--- config.mk ---
export PLATFORM = ihp-sg13g2
export DESIGN_NAME = sync_fifo_fwft
export DESIGN_NICKNAME = d
export VERILOG_FILES = /design/src/rtl/sync_fifo_fwft_pkg.sv /design/src/rtl/DP_RAM.sv /design/src/rtl/sync_fifo_fwft.sv
export SDC_FILE = /design/constraint.sdc
export NUM_CORES = 1
export LEC_CHECK = 0
export BUFFER_PORTS_ARGS = -buffer_cell sg13g2_buf_2
export CAP_MARGIN = 40
export CORE_MARGIN = 20
export CORE_UTILIZATION = 63
export CTS_BUF_LIST = sg13g2_buf_2
export DETAILED_ROUTE_END_ITERATION = 10
export PLACE_DENSITY = 0.83
export SETUP_SLACK_MARGIN = 0.15
export SYNTH_ARGS = -nofsm -noshare
export SYNTH_HDL_FRONTEND = slang
export SYNTH_SLANG_ARGS = --single-unit
--- constraint.sdc ---
create_clock -name CLK -period 2.2 [get_ports CLK]
set_clock_uncertainty 0.15 [all_clocks]
set_input_delay 0.33 -clock CLK [delete_from_list [all_inputs] [get_ports CLK]]
set_output_delay 0.33 -clock CLK [all_outputs]
set_load 0.01 [all_outputs]
--- src/rtl/sync_fifo_fwft_pkg.sv ---
// Shared defaults for the first-word-fall-through FIFO and its storage.
package sync_fifo_fwft_pkg;

  localparam int DEF_WIDTH = 8;
  localparam int DEF_DEPTH = 16;

endpackage

--- src/rtl/DP_RAM.sv ---
// Simple dual-port RAM: one write port, one registered read port.
// Contents and read data clear on a synchronous active-low reset.
module DP_RAM
  import sync_fifo_fwft_pkg::*;
#(
  parameter  int WIDTH  = DEF_WIDTH,
  parameter  int DEPTH  = DEF_DEPTH,
  localparam int ADDR_W = $clog2(DEPTH)
) (
  input  logic              WR_CLK,
  input  logic              RD_CLK,
  input  logic              RSTn,
  input  logic              WR_EN,
  input  logic [ADDR_W-1:0] WR_ADDR,
  input  logic [WIDTH-1:0]  WR_DATA,
  input  logic              RD_EN,
  input  logic [ADDR_W-1:0] RD_ADDR,
  output logic [WIDTH-1:0]  RD_DATA
);

  logic [WIDTH-1:0] mem [DEPTH];

  always_ff @(posedge WR_CLK) begin
    if (!RSTn) begin
      for (int i = 0; i < DEPTH; i++) mem[i] <= '0;
    end else if (WR_EN) begin
      mem[WR_ADDR] <= WR_DATA;
    end
  end

  // Read data holds between read enables; the FIFO relies on that as its output stage.
  always_ff @(posedge RD_CLK) begin
    if (!RSTn)      RD_DATA <= '0;
    else if (RD_EN) RD_DATA <= mem[RD_ADDR];
  end

endmodule

--- src/rtl/sync_fifo_fwft.sv ---
// Single-clock FWFT FIFO around DP_RAM: pointer/occupancy tracking plus a
// prefetch into the RAM read register so the head is visible whenever M_VALID is high.
module sync_fifo_fwft
  import sync_fifo_fwft_pkg::*;
#(
  parameter  int WIDTH  = DEF_WIDTH,
  parameter  int DEPTH  = DEF_DEPTH,
  localparam int ADDR_W = $clog2(DEPTH),
  localparam int CNT_W  = $clog2(DEPTH + 2)
) (
  input  logic             CLK,
  input  logic             RST,
  input  logic [WIDTH-1:0] S_DATA,
  input  logic             S_VALID,
  output logic             S_READY,
  output logic [WIDTH-1:0] M_DATA,
  output logic             M_VALID,
  input  logic             M_READY,
  output logic [CNT_W-1:0] COUNT
);

  localparam int               PTR_W    = ADDR_W + 1;
  localparam logic [PTR_W-1:0] FULL_CNT = PTR_W'(DEPTH);
  localparam logic [CNT_W-1:0] MAX_CNT  = CNT_W'(DEPTH + 1);

  logic [PTR_W-1:0] wr_ptr;
  logic [PTR_W-1:0] rd_ptr;
  logic [PTR_W-1:0] ram_cnt;
  logic             out_valid;
  logic             wr_en;
  logic             rd_issue;
  logic [WIDTH-1:0] rd_data;

  assign ram_cnt  = wr_ptr - rd_ptr;
  assign S_READY  = !RST && (ram_cnt != FULL_CNT);
  assign wr_en    = S_VALID && S_READY;
  // Refill the output stage whenever it is empty or being drained this cycle.
  assign rd_issue = (ram_cnt != '0) && (!out_valid || M_READY);

  assign M_VALID  = out_valid;
  assign M_DATA   = out_valid ? rd_data : '0;
  assign COUNT    = CNT_W'(ram_cnt) + CNT_W'(out_valid);

  always_ff @(posedge CLK) begin
    if (RST) begin
      wr_ptr    <= '0;
      rd_ptr    <= '0;
      out_valid <= 1'b0;
    end else begin
      if (wr_en)    wr_ptr <= wr_ptr + PTR_W'(1);
      if (rd_issue) rd_ptr <= rd_ptr + PTR_W'(1);
      if (rd_issue)                    out_valid <= 1'b1;
      else if (out_valid && M_READY)   out_valid <= 1'b0;
    end
  end

  DP_RAM #(
    .WIDTH (WIDTH),
    .DEPTH (DEPTH)
  ) u_ram (
    .WR_CLK  (CLK),
    .RD_CLK  (CLK),
    .RSTn    (~RST),
    .WR_EN   (wr_en),
    .WR_ADDR (wr_ptr[ADDR_W-1:0]),
    .WR_DATA (S_DATA),
    .RD_EN   (rd_issue),
    .RD_ADDR (rd_ptr[ADDR_W-1:0]),
    .RD_DATA (rd_data)
  );

  a_no_overflow : assert property (@(posedge CLK) disable iff (RST)
    !(wr_en && (ram_cnt == FULL_CNT)));
  a_no_underflow : assert property (@(posedge CLK) disable iff (RST)
    !(rd_issue && (ram_cnt == '0)));
  a_count_range : assert property (@(posedge CLK) disable iff (RST)
    COUNT <= MAX_CNT);

endmodule

==> impl_summary.log, run 1 <==
INFO  metric run_status = complete, but fails checks
INFO  metric violations = max-fanout violations, negative setup slack
INFO  metric yosys-top-cells-area = sg13g2_dfrbpq_1, sg13g2_mux4_1, sg13g2_nand4_1
INFO  metric cell_type_of_the_slowest_stage_on_the_worst_timing_path = sg13g2_dfrbpq_2
INFO  metric metal3_wirelength = 14.8 mm
INFO  metric worst-endpoint-arrival = 1.80 ns
INFO  metric vias_per_cell = 6.48
INFO  metric layout_worst_path_cycle_share = 104%
INFO  metric ioPinCount = 27
INFO  metric cts_max_level = 5
INFO  metric drv_fanout = 1
INFO  metric clock_sinks = 147
INFO  metric post_dp_cell_area = 16300 um^2
INFO  metric design.die.area = 38300 um^2
INFO  metric row_cnt = 40
INFO  metric maxSlewViolCount = 0
INFO  metric drt_iter0_markers = 611
INFO  metric via_count_of_the_first_global_routing_pass = 7333
INFO  metric wl_metal2 = 16.1 mm
INFO  metric p_leak = 461 nW
INFO  metric critPathMaxFanout = 7
INFO  metric worst-setup-path-type = flip-flop to output port
INFO  metric timing.hold.worst.start = u_ram.mem[13][1]
INFO  metric synth_area = 15300 um^2
INFO  metric area_fraction_in_compound_gates_after_synthesis = 8.84%
INFO  metric synth_most_common_cell = sg13g2_dfrbpq_1
INFO  metric die_width = 196 um
INFO  metric setup_viol = 4
INFO  metric timing_worst_slew_pin_value = 0.478 ns
INFO  metric worstHoldPathType = flip-flop to flip-flop
INFO  metric post_drt_wl_per_cell = 28.8 um
INFO  metric end_kind = output port
INFO  metric synthFlopType = sg13g2_dfrbpq_1
INFO  metric antenna_found_initial = 0
INFO  metric critical_path_required = 1.72 ns
INFO  metric post-route-min-period = 2.28 ns
INFO  metric rsz0062_at_grt = yes
INFO  metric synth_comb_area_leader = simple AND/OR/NAND/NOR gates
INFO  metric routabilityCongestion = 0.496
INFO  metric reg2reg_setup_slack = 0.14 ns
INFO  metric synth-seq-area-share = 47.1%
INFO  metric cts_buffer_depth = 3
INFO  metric max_freq = 0.438 GHz
INFO  metric fillCellCount = 962
INFO  metric final_design_area_excluding_fillers = 17700 um^2
INFO  metric synthXorXnorAreaFrac = 1.04%
INFO  metric detailroute.via_count = 7722
INFO  metric family_with_the_most_delay_on_the_worst_path = buffers and inverters
INFO  metric total_power = 6.48 mW
INFO  metric synthMuxAreaShare = 13.4%
INFO  metric ctsRootBufferMaster = sg13g2_buf_2
INFO  metric antenna_cells_inserted = 0
INFO  metric initial_core_util = 65.0%
INFO  metric cap_violations = 0
INFO  metric tapCellCount = 0
INFO  metric final_hold_violation_count = 0
INFO  metric post-dp-hpwl = 24.6 mm
INFO  metric r2r-start = rd_ptr[2]
INFO  metric finalWorstSetupSlack = -0.0830 ns
INFO  metric cell_breakdown_of_the_critical_path = nand2b_1, o21ai_1, buf_1, o21ai_1, buf_2, nor2_2, nor4_2, xnor2_1, buf_2
INFO  metric worst_setup_hold_path_clk_slew = 0.08 ns
INFO  metric slew-limit-headroom = 80.9%
INFO  metric synth.top_cells.by_count = sg13g2_dfrbpq_1, sg13g2_o21ai_1, sg13g2_inv_1
INFO  metric drc = 0
INFO  metric final-seq-area = 7210 um^2
INFO  metric top_layer = Metal5
INFO  metric r2r-end = u_ram.RD_DATA[2]
INFO  metric detailedPlace.worstSlack = 0.146 ns
INFO  metric worst_hold_path.num_cells = 2
INFO  metric cp_num_buf_inv = 3
INFO  metric insertion_delay = 0.46 ns
INFO  metric final_layout_size_suffix_gt1_share = 11.7%
INFO  metric synth_top_area_cell = sg13g2_dfrbpq_1
INFO  metric tritoncts = built
INFO  metric dieHeight = 196 um
INFO  metric largest_net_degree_at_the_start_of_global_routing = 17
INFO  metric syn-instance-count = 888
INFO  metric layout_stage_area_growth_over_the_synthesis_result = 15.8%
INFO  metric drtPass1Iterations = 5
INFO  metric synth-warning-count = 1
INFO  metric peakVddDrop = 5230 uV
INFO  metric critical-path-max-stage-delay = 0.24 ns
INFO  metric grt-ovfl-total = 0
INFO  metric synthSimpleGateAreaFrac = 18.3%
INFO  metric worstSetupStartpointType = flip-flop
INFO  metric mapped_avg_cell_area = 17.2 um^2
INFO  metric cts_inserted_buffers = 49
INFO  metric holdWs = 0.154 ns
INFO  metric metal4WireLength = 3.38 mm
INFO  metric layout.nets = 1193
INFO  metric multiInputGateArea = 6410 um^2
INFO  metric holdPathEnd = u_ram.mem[13][1]
INFO  metric synth_cell_type_count = 33
INFO  metric postRouteWirelength = 34.4 mm
INFO  metric first_pass_grt_wire_length = 51.2 mm
INFO  metric synth_top_area_share = 47.1%
INFO  metric number_of_nets_with_antenna_violations_after_routing = 0
INFO  metric ys_seq_elements = 147
INFO  metric core_area = 23500 um^2
INFO  metric placement.io_buffers = 26
INFO  metric power_density = 366 nW/um^2
INFO  metric grt_use_total = 11.6%
INFO  metric reg2reg_depth = 10
-- layout make-up --
| cell class | count | share of cell area [%] |
|---|---|---|
| multi-input combinational | 511 | 36.2 |
| timing repair buffer | 205 | 10.4 |
| tie | 147 | 6.03 |
| clock inverter | 13 | 0.400 |
| sequential | 147 | 40.7 |
| inverter | 120 | 3.69 |
| clock buffer | 49 | 2.51 |
-- report_power, final --
group          switching [mW]  total, mW  internal [mW]
logic                   0.703       1.58          0.880
clock network           0.705       1.16          0.457
registers              0.0498       3.74           3.69
total                    1.46       6.48           5.02
-- worst max path at each step --
stage	from	end	slack, ns	cells past startpoint
5_1_grt	wr_ptr[1]	COUNT[4]	-0.19	9
6_report	wr_ptr[1]	COUNT[4]	-0.08	9
4_1_cts	wr_ptr[1]	S_READY	0.06	9
3_3_place_gp	rd_ptr[0]	u_ram.RD_DATA[3]	0.20	6
3_5_place_dp	wr_ptr[2]	u_ram.mem[9][0]	0.15	9
2_1_floorplan	wr_ptr[2]	S_READY	0.46	10
-- worst min-delay path: cells and delay by family, from the launching register on --
kind | cells | cell delay, ns
compound gates | 1 | 0.05
buf+inv | 1 | 0.03
flops | 1 | 0.19
-- what timing repair did --
item,4_1_cts,5_1_grt
hold buffers,9,2
pin swaps,13,16
setup buffers,33,24
hold endpoints to repair,17,2
setup endpoints to repair,7,100
gates resized for setup,21,24
-- cells in the final DEF, fill, tap and decap left out, types with 9 or more instances in the layout --
cell type             netlist  final
sg13g2_buf_1               55    123
sg13g2_nand3_1              9      9
sg13g2_mux4_1              40     40
sg13g2_dlygate4sd3_1        0     11
sg13g2_inv_1              120    133
sg13g2_mux2_1              29     29
sg13g2_nand2_1             26     25
sg13g2_o21ai_1            138    138
sg13g2_nor2_1              20     19
sg13g2_nand4_1            118    118
sg13g2_buf_2               39    110
sg13g2_tiehi                1    147
sg13g2_nor2b_1             35     30
sg13g2_dfrbpq_1           147    142
sg13g2_and2_1              48     48
-- flip-flops by register name, indices dropped and copies added, names as in the netlist --
name           flops
u_ram.mem        128
u_ram.RD_DATA      8
rd_ptr             5
M_VALID            1
wr_ptr             5
-- stage by stage --
step	util [%]	cells	setup TNS (ns)
global route	75.3	1192	-0.614
global placement	69.5	1062	0
finish	75.3	1192	-0.149
floorplan	-	1034	0
detailed placement	69.5	1062	0
CTS	73.9	1166	0
-- kinds of logic (layout without fill, tap and decap cells) --
kind of cell    after synthesis  in the layout
simple gates                284            284
buf+inv                     229            387
compound gates              147            147
flops                       147            147
mux                          69             69
xor+xnor                     11             11
other cells                   1            147
-- layer usage --
| layer | track usage [%] | up-vias |
|---|---|---|
| Metal5 | 0 | - |
| Metal4 | 0.817 | 12 |
| Metal3 | 18.3 | 519 |
| Metal2 | 28.5 | 3524 |
| Metal1 | - | 3667 |
Note: power is estimated with default switching activity, not from simulation.
==> inputs of run 2 (changes only) <==
==> constraint.sdc (replaced) <==
create_clock -name CLK -period 2.2 [get_ports CLK]
set_clock_uncertainty 0.15 [all_clocks]
set_input_delay 0.44 -clock CLK [delete_from_list [all_inputs] [get_ports CLK]]
set_output_delay 0.44 -clock CLK [all_outputs]
set_load 0.01 [all_outputs]
==> impl_summary.log, run 2 (synthesis results as in run 1) <==
INFO  metric antenna_cells_inserted = 0 (unchanged)
INFO  metric reg2reg_depth = 17 (+7)
INFO  metric ioPinCount = 27 (unchanged)
INFO  metric p_leak = 457 nW (-0.85%)
INFO  metric design.die.area = 38300 um^2 (unchanged)
INFO  metric ctsRootBufferMaster = sg13g2_buf_2
INFO  metric row_cnt = 40 (unchanged)
INFO  metric cts_max_level = 5 (unchanged)
INFO  metric largest_reg_flops = 128 (unchanged)
INFO  metric mostFrequentLayoutCell = sg13g2_tiehi
INFO  metric r2r-start = wr_ptr[2]
INFO  metric first_pass_grt_wire_length = 50.6 mm (-1.2%)
INFO  metric initial_core_util = 65.0% (unchanged)
INFO  metric number_of_nets_with_antenna_violations_after_routing = 0 (unchanged)
INFO  metric grt-ovfl-total = 0 (unchanged)
INFO  metric detailedPlace.worstSlack = 0.165 ns (+0.0191 ns)
INFO  metric final_layout_size_suffix_gt1_share = 13.9% (+2.2 points)
INFO  metric post-dp-hpwl = 24.7 mm (+0.15%)
INFO  metric detailroute.via_count = 7738 (+0.21%)
INFO  metric cap_violations = 0 (unchanged)
INFO  metric largest_net_degree_at_the_start_of_global_routing = 17 (unchanged)
INFO  metric clock_sinks = 147 (unchanged)
INFO  metric drv_fanout = 1 (unchanged)
INFO  metric peakVddDrop = 3360 uV (-36%)
INFO  metric slew-limit-headroom = 77.6% (-3.3 points)
INFO  metric post_drt_wl_per_cell = 28.5 um (-1.0%)
INFO  metric placement.io_buffers = 26 (unchanged)
INFO  metric maxSlewViolCount = 0 (unchanged)
INFO  metric holdWs = 0.0976 ns (-0.0565 ns)
INFO  metric vias_per_cell = 6.40 (-1.2%)
INFO  metric r2r-end = u_ram.mem[1][2]
INFO  metric dieHeight = 196 um (unchanged)
INFO  metric drtPass1Iterations = 5 (unchanged)
INFO  metric tritoncts = built
INFO  metric grt_use_total = 11.5% (-0.14 points)
INFO  metric layout.nets = 1210 (+1.4%)
INFO  metric run_status = complete, but fails checks
INFO  metric worst-setup-path-type = flip-flop to output port
INFO  metric layout.cells.most_common_list = sg13g2_tiehi, sg13g2_dfrbpq_1, sg13g2_o21ai_1
INFO  metric reg.largest.list = u_ram.mem (128), u_ram.RD_DATA (8)
INFO  metric rsz0062_at_grt = yes
INFO  metric antenna_found_initial = 0 (unchanged)
INFO  metric drc = 0 (unchanged)
INFO  metric core_area = 23500 um^2 (unchanged)
INFO  metric worst-endpoint-arrival = 1.77 ns (-0.03 ns)
INFO  metric max_freq = 0.424 GHz (-3.3%)
INFO  metric drt_iter0_markers = 746 (+22%)
INFO  metric worstSetupStartpointType = flip-flop
INFO  metric layout_worst_path_cycle_share = 107% (+3.5 points)
INFO  metric violations = max-fanout violations, negative setup slack
INFO  metric layout_stage_area_growth_over_the_synthesis_result = 16.2%
INFO  metric tapCellCount = 0 (unchanged)
INFO  metric routabilityCongestion = 0.503 (+1.5%)
INFO  metric final_hold_violation_count = 0 (unchanged)
INFO  metric post-route-min-period = 2.36 ns (+0.0780 ns)
INFO  metric critPathMaxFanout = 4 (-3)
INFO  metric end_kind = output port
INFO  metric postRouteWirelength = 34.5 mm (+0.37%)
INFO  metric power_density = 369 nW/um^2 (+0.62%)
INFO  metric cts_inserted_buffers = 49 (unchanged)
INFO  metric worstHoldPathType = input port to flip-flop
INFO  metric worst_setup_hold_path_clk_slew = 0.07 ns (about the same)
INFO  metric reg2reg_setup_slack = -0.05 ns (-0.19 ns)
INFO  metric fin_setup_tns = -0.948 ns (-0.798 ns)
INFO  metric timing_worst_slew_pin_value = 0.561 ns (+0.0825 ns)
INFO  metric finalWorstSetupSlack = -0.161 ns (-0.0780 ns)
INFO  metric die_width = 196 um (unchanged)
INFO  metric top_register = u_ram.mem
INFO  metric holdPathEnd = u_ram.mem[15][4]
INFO  metric cts_buffer_depth = 3 (unchanged)
INFO  metric timing.hold.worst.start = S_DATA[4]
INFO  metric setup_viol = 36 (+32)
INFO  metric via_count_of_the_first_global_routing_pass = 7189 (-2.0%)
INFO  metric critical_path_required = 1.61 ns (-0.11 ns)
INFO  metric worst_hold_path.num_cells = 2 (unchanged)
INFO  metric insertion_delay = 0.45 ns (about the same)
==> run 2: area by class of cell <==
type / count / area [um^2]
Tie cell: 147 / 1070
Clock buffer: 49 / 445
Sequential cell: 147 / 7210
Timing Repair Buffer: 222 / 1900
Multi-Input combinational cell: 511 / 6410
Clock inverter: 13 / 70.8
Inverter: 120 / 655
Fill cell: 962 / 5750
==> run 2: power by group <==
part / internal [mW] / total, mW / switching [mW]
logic: 0.929 / 1.66 / 0.731
registers: 3.69 / 3.74 / 0.0485
clock network: 0.457 / 1.15 / 0.692
total: 5.08 / 6.55 / 1.47
==> run 2: worst max path at each step <==
stage | start | endpoint | depth (start not counted)
after global placement | rd_ptr[2] | u_ram.RD_DATA[1] | 8
after detailed placement | wr_ptr[2] | u_ram.mem[8][4] | 9
final | wr_ptr[2] | COUNT[4] | 9
after floorplan | wr_ptr[2] | S_READY | 10
after global routing | wr_ptr[2] | COUNT[4] | 9
after CTS | wr_ptr[2] | COUNT[3] | 8
==> run 2: critical path, stage by stage, from the launching register on <==
cell and delay, ns:
sg13g2_dfrbpq_2 0.22, sg13g2_buf_1 0.09, sg13g2_xor2_1 0.16, sg13g2_a21oi_1 0.07, sg13g2_a221oi_1 0.22, sg13g2_buf_2 0.15, sg13g2_nor3_1 0.06, sg13g2_nor4_2 0.14
sg13g2_xnor2_1 0.11, sg13g2_buf_2 0.11
==> run 2: stage by stage <==
step / cells / power, mW / instance area, um^2 / utilization, %
2_1_floorplan: 1034 / 4.92 / 16300 / -
3_3_place_gp: 1083 / 5.14 / 16500 / 70.3
3_5_place_dp: 1083 / 5.16 / 16500 / 70.3
4_1_cts: 1179 / 6.34 / 17300 / 73.8
5_1_grt: 1209 / 6.73 / 17800 / 75.5
6_report: 1209 / 6.55 / 17800 / 75.5
==> run 2: routing by layer <==
| layer | vias up | track usage, % | routed length (um) |
|---|---|---|---|
| Metal2 | 3505 | 28.7 | 16200 |
| Metal1 | 3697 | - | - |
| Metal3 | 516 | 17.7 | 14600 |
| Metal5 | - | 0 | 144 |
| Metal4 | 20 | 0.794 | 3550 |
==> run 2: what timing repair did <==
action / in CTS / in global routing
endpoints found under the setup margin: 19 / 137
setup buffers: 34 / 30
resized for setup: 16 / 56
hold buffers: 0 / 0
pin swaps: 11 / 23
hold endpoints to repair: 0 / 0
==> inputs of run 3 (changes only) <==
Settings changed: TNS_END_PERCENT from default to 50.
==> impl_summary.log, run 3 (synthesis results as in run 1) <==
INFO  metric core_area = 23500 um^2 (unchanged)
INFO  metric top_register = u_ram.mem
INFO  metric reg2reg_setup_slack = -0.14 ns (-0.09 ns)
INFO  metric power_density = 368 nW/um^2 (about the same)
INFO  metric layout.nets = 1195 (-1.2%)
INFO  metric critical-path-max-stage-delay = 0.22 ns (about the same)
INFO  metric finalWorstSetupSlack = -0.153 ns (+0.00834 ns)
INFO  metric initial_core_util = 65.0% (unchanged)
INFO  metric first_pass_grt_wire_length = 50.6 mm (unchanged)
INFO  metric metal4WireLength = 3.42 mm (-3.7%)
INFO  metric mostFrequentLayoutCell = sg13g2_tiehi
INFO  metric worstSetupStartpointType = flip-flop
INFO  metric critical_path_required = 1.61 ns (about the same)
INFO  metric largest_reg_flops = 128 (unchanged)
INFO  metric postRouteWirelength = 34.5 mm (-0.12%)
INFO  metric ctsRootBufferMaster = sg13g2_buf_2
INFO  metric vias_per_cell = 6.49 (+1.5%)
INFO  metric antenna_cells_inserted = 0 (unchanged)
INFO  metric cell_type_of_the_slowest_stage_on_the_worst_timing_path = sg13g2_dfrbpq_2
INFO  metric post_drt_wl_per_cell = 28.9 um (+1.1%)
INFO  metric row_cnt = 40 (unchanged)
INFO  metric antenna_found_initial = 0 (unchanged)
INFO  metric largest_net_degree_at_the_start_of_global_routing = 17 (unchanged)
INFO  metric reg.largest.list = u_ram.mem (128), u_ram.RD_DATA (8)
INFO  metric worst-endpoint-arrival = 1.76 ns (about the same)
INFO  metric maxSlewViolCount = 0 (unchanged)
INFO  metric cts_max_level = 5 (unchanged)
INFO  metric fin_setup_tns = -5.37 ns (-4.42 ns)
INFO  metric worst-setup-path-type = flip-flop to output port
INFO  metric critPathMaxFanout = 4 (unchanged)
INFO  metric die_width = 196 um (unchanged)
INFO  metric cell_breakdown_of_the_critical_path = buf_1, xor2_1, a21oi_1, a221oi_1, buf_2, nor3_1, nor4_2, xnor2_1, buf_2
INFO  metric cts_buffer_depth = 3 (unchanged)
INFO  metric layout_stage_area_growth_over_the_synthesis_result = 15.3%
INFO  metric p_leak = 461 nW (+0.84%)
INFO  metric insertion_delay = 0.46 ns (about the same)
INFO  metric number_of_nets_with_antenna_violations_after_routing = 0 (unchanged)
INFO  metric rsz0062_at_grt = yes
INFO  metric cap_violations = 0 (unchanged)
INFO  metric slew-limit-headroom = 77.7% (about the same)
INFO  metric metal3_wirelength = 14.7 mm (+0.16%)
INFO  metric worst_hold_path.num_cells = 2 (unchanged)
INFO  metric final_layout_size_suffix_gt1_share = 13.4% (-0.50 points)
INFO  metric dieHeight = 196 um (unchanged)
INFO  metric run_status = complete, but fails checks
INFO  metric grt_use_total = 11.5% (about the same)
INFO  metric setup_viol = 59 (+64%)
INFO  metric holdPathEnd = u_ram.mem[7][4]
INFO  metric tapCellCount = 0 (unchanged)
INFO  metric end_kind = output port
INFO  metric max_freq = 0.425 GHz (+0.35%)
INFO  metric design.die.area = 38300 um^2 (unchanged)
INFO  metric cp_num_buf_inv = 3 (unchanged)
INFO  metric ioPinCount = 27 (unchanged)
INFO  metric detailedPlace.worstSlack = 0.165 ns (unchanged)
INFO  metric tritoncts = built
INFO  metric wl_metal2 = 16.3 mm (+0.66%)
INFO  metric clock_sinks = 147 (unchanged)
INFO  metric layout.cells.most_common_list = sg13g2_tiehi, sg13g2_dfrbpq_1, sg13g2_o21ai_1
INFO  metric cts_hold_buffers = 0 (unchanged)
INFO  metric family_with_the_most_delay_on_the_worst_path = buffers and inverters
INFO  metric total_power = 6.49 mW (-0.89%)
INFO  metric r2r-start = wr_ptr[2]
INFO  metric drtPass1Iterations = 4 (-1)
INFO  metric final_hold_violation_count = 0 (unchanged)
INFO  metric drv_fanout = 1 (unchanged)
INFO  metric timing_worst_slew_pin_value = 0.559 ns (-0.00179 ns)
INFO  metric detailroute.via_count = 7754 (+0.21%)
INFO  metric final_util = 74.9% (-0.62 points)
INFO  metric drc = 0 (unchanged)
INFO  metric peakVddDrop = 4020 uV (+20%)
INFO  metric drt_iter0_markers = 716 (-4.0%)
INFO  metric routabilityCongestion = 0.503 (unchanged)
INFO  metric via_count_of_the_first_global_routing_pass = 7201 (+0.17%)
INFO  metric violations = max-fanout violations, negative setup slack
INFO  metric reg2reg_depth = 17 (unchanged)
INFO  metric grt-ovfl-total = 0 (unchanged)
INFO  metric placement.io_buffers = 26 (unchanged)
INFO  metric post-route-min-period = 2.35 ns (-0.00834 ns)
INFO  metric cell_repeated_most_along_the_worst_path = sg13g2_buf_2
INFO  metric cts_inserted_buffers = 49 (unchanged)
INFO  metric r2r-end = u_ram.mem[1][6]
INFO  metric post-dp-hpwl = 24.7 mm (unchanged)
INFO  metric worstHoldPathType = input port to flip-flop
INFO  metric layout_worst_path_cycle_share = 107% (-0.38 points)
INFO  metric worst_setup_hold_path_clk_slew = 0.07 ns (about the same)
INFO  metric timing.hold.worst.start = S_DATA[4]
[run 3: cell count changes in the layout (fill, tap and decap cells not counted), sizes merged]
cell / before / now
buf: 271 / 256
[run 3: layout make-up]
cell class,count,area [um^2]
clock buffers,49,445
tie cells,147,1070
inverters,120,655
repair buffers,207,1760
fillers,988,5890
flip-flops and latches,147,7210
multi-input cells,511,6410
clock inverters,13,70.8
[run 3: worst max-delay path by stage]
stage                                  end  cells past startpoint      start
after floorplan                    S_READY                     10  wr_ptr[2]
after global placement    u_ram.RD_DATA[1]                      8  rd_ptr[2]
after detailed placement   u_ram.mem[8][4]                      9  wr_ptr[2]
after CTS                         COUNT[3]                      8  wr_ptr[2]
after global routing              COUNT[3]                      8  wr_ptr[2]
final                             COUNT[4]                      9  wr_ptr[2]
[run 3: report_power, final]
group          internal [mW]  switching, mW  total [mW]
combinational          0.880          0.718        1.60
clock                  0.457          0.694        1.15
sequential              3.69         0.0498        3.74
total                   5.03           1.46        6.49
[run 3: timing repair]
action,4_1_cts,5_1_grt
pin swaps,11,23
endpoints found under the setup margin,19,137
setup buffers,34,15
gates resized for setup,15,52
[run 3: metal layers]
layer	part of all wire (%)	vias to the layer above	GRT usage, %
Metal2	47	3563	28.6
Metal5	0.29	-	0
Metal3	43	502	17.7
Metal4	9.9	18	0.851
Metal1	-	3671	-
[run 3: stage by stage]
step	cell area [um^2]	instances	hold WS, ns
4_1_cts	17300	1179	0.0664
3_5_place_dp	16500	1083	0.142
2_1_floorplan	16300	1034	0.126
6_report	17600	1194	0.0902
5_1_grt	17600	1194	0.0167
3_3_place_gp	16500	1083	0.137
[run 3: worst reg2reg max path: cells and delay by family (launching register included)]
family | cells | stage delay [ns]
buffers and inverters | 11 | 0.98
AND/OR/NAND/NOR | 2 | 0.35
flip-flops | 1 | 0.22
AO/OA/AOI/OAI | 4 | 0.53
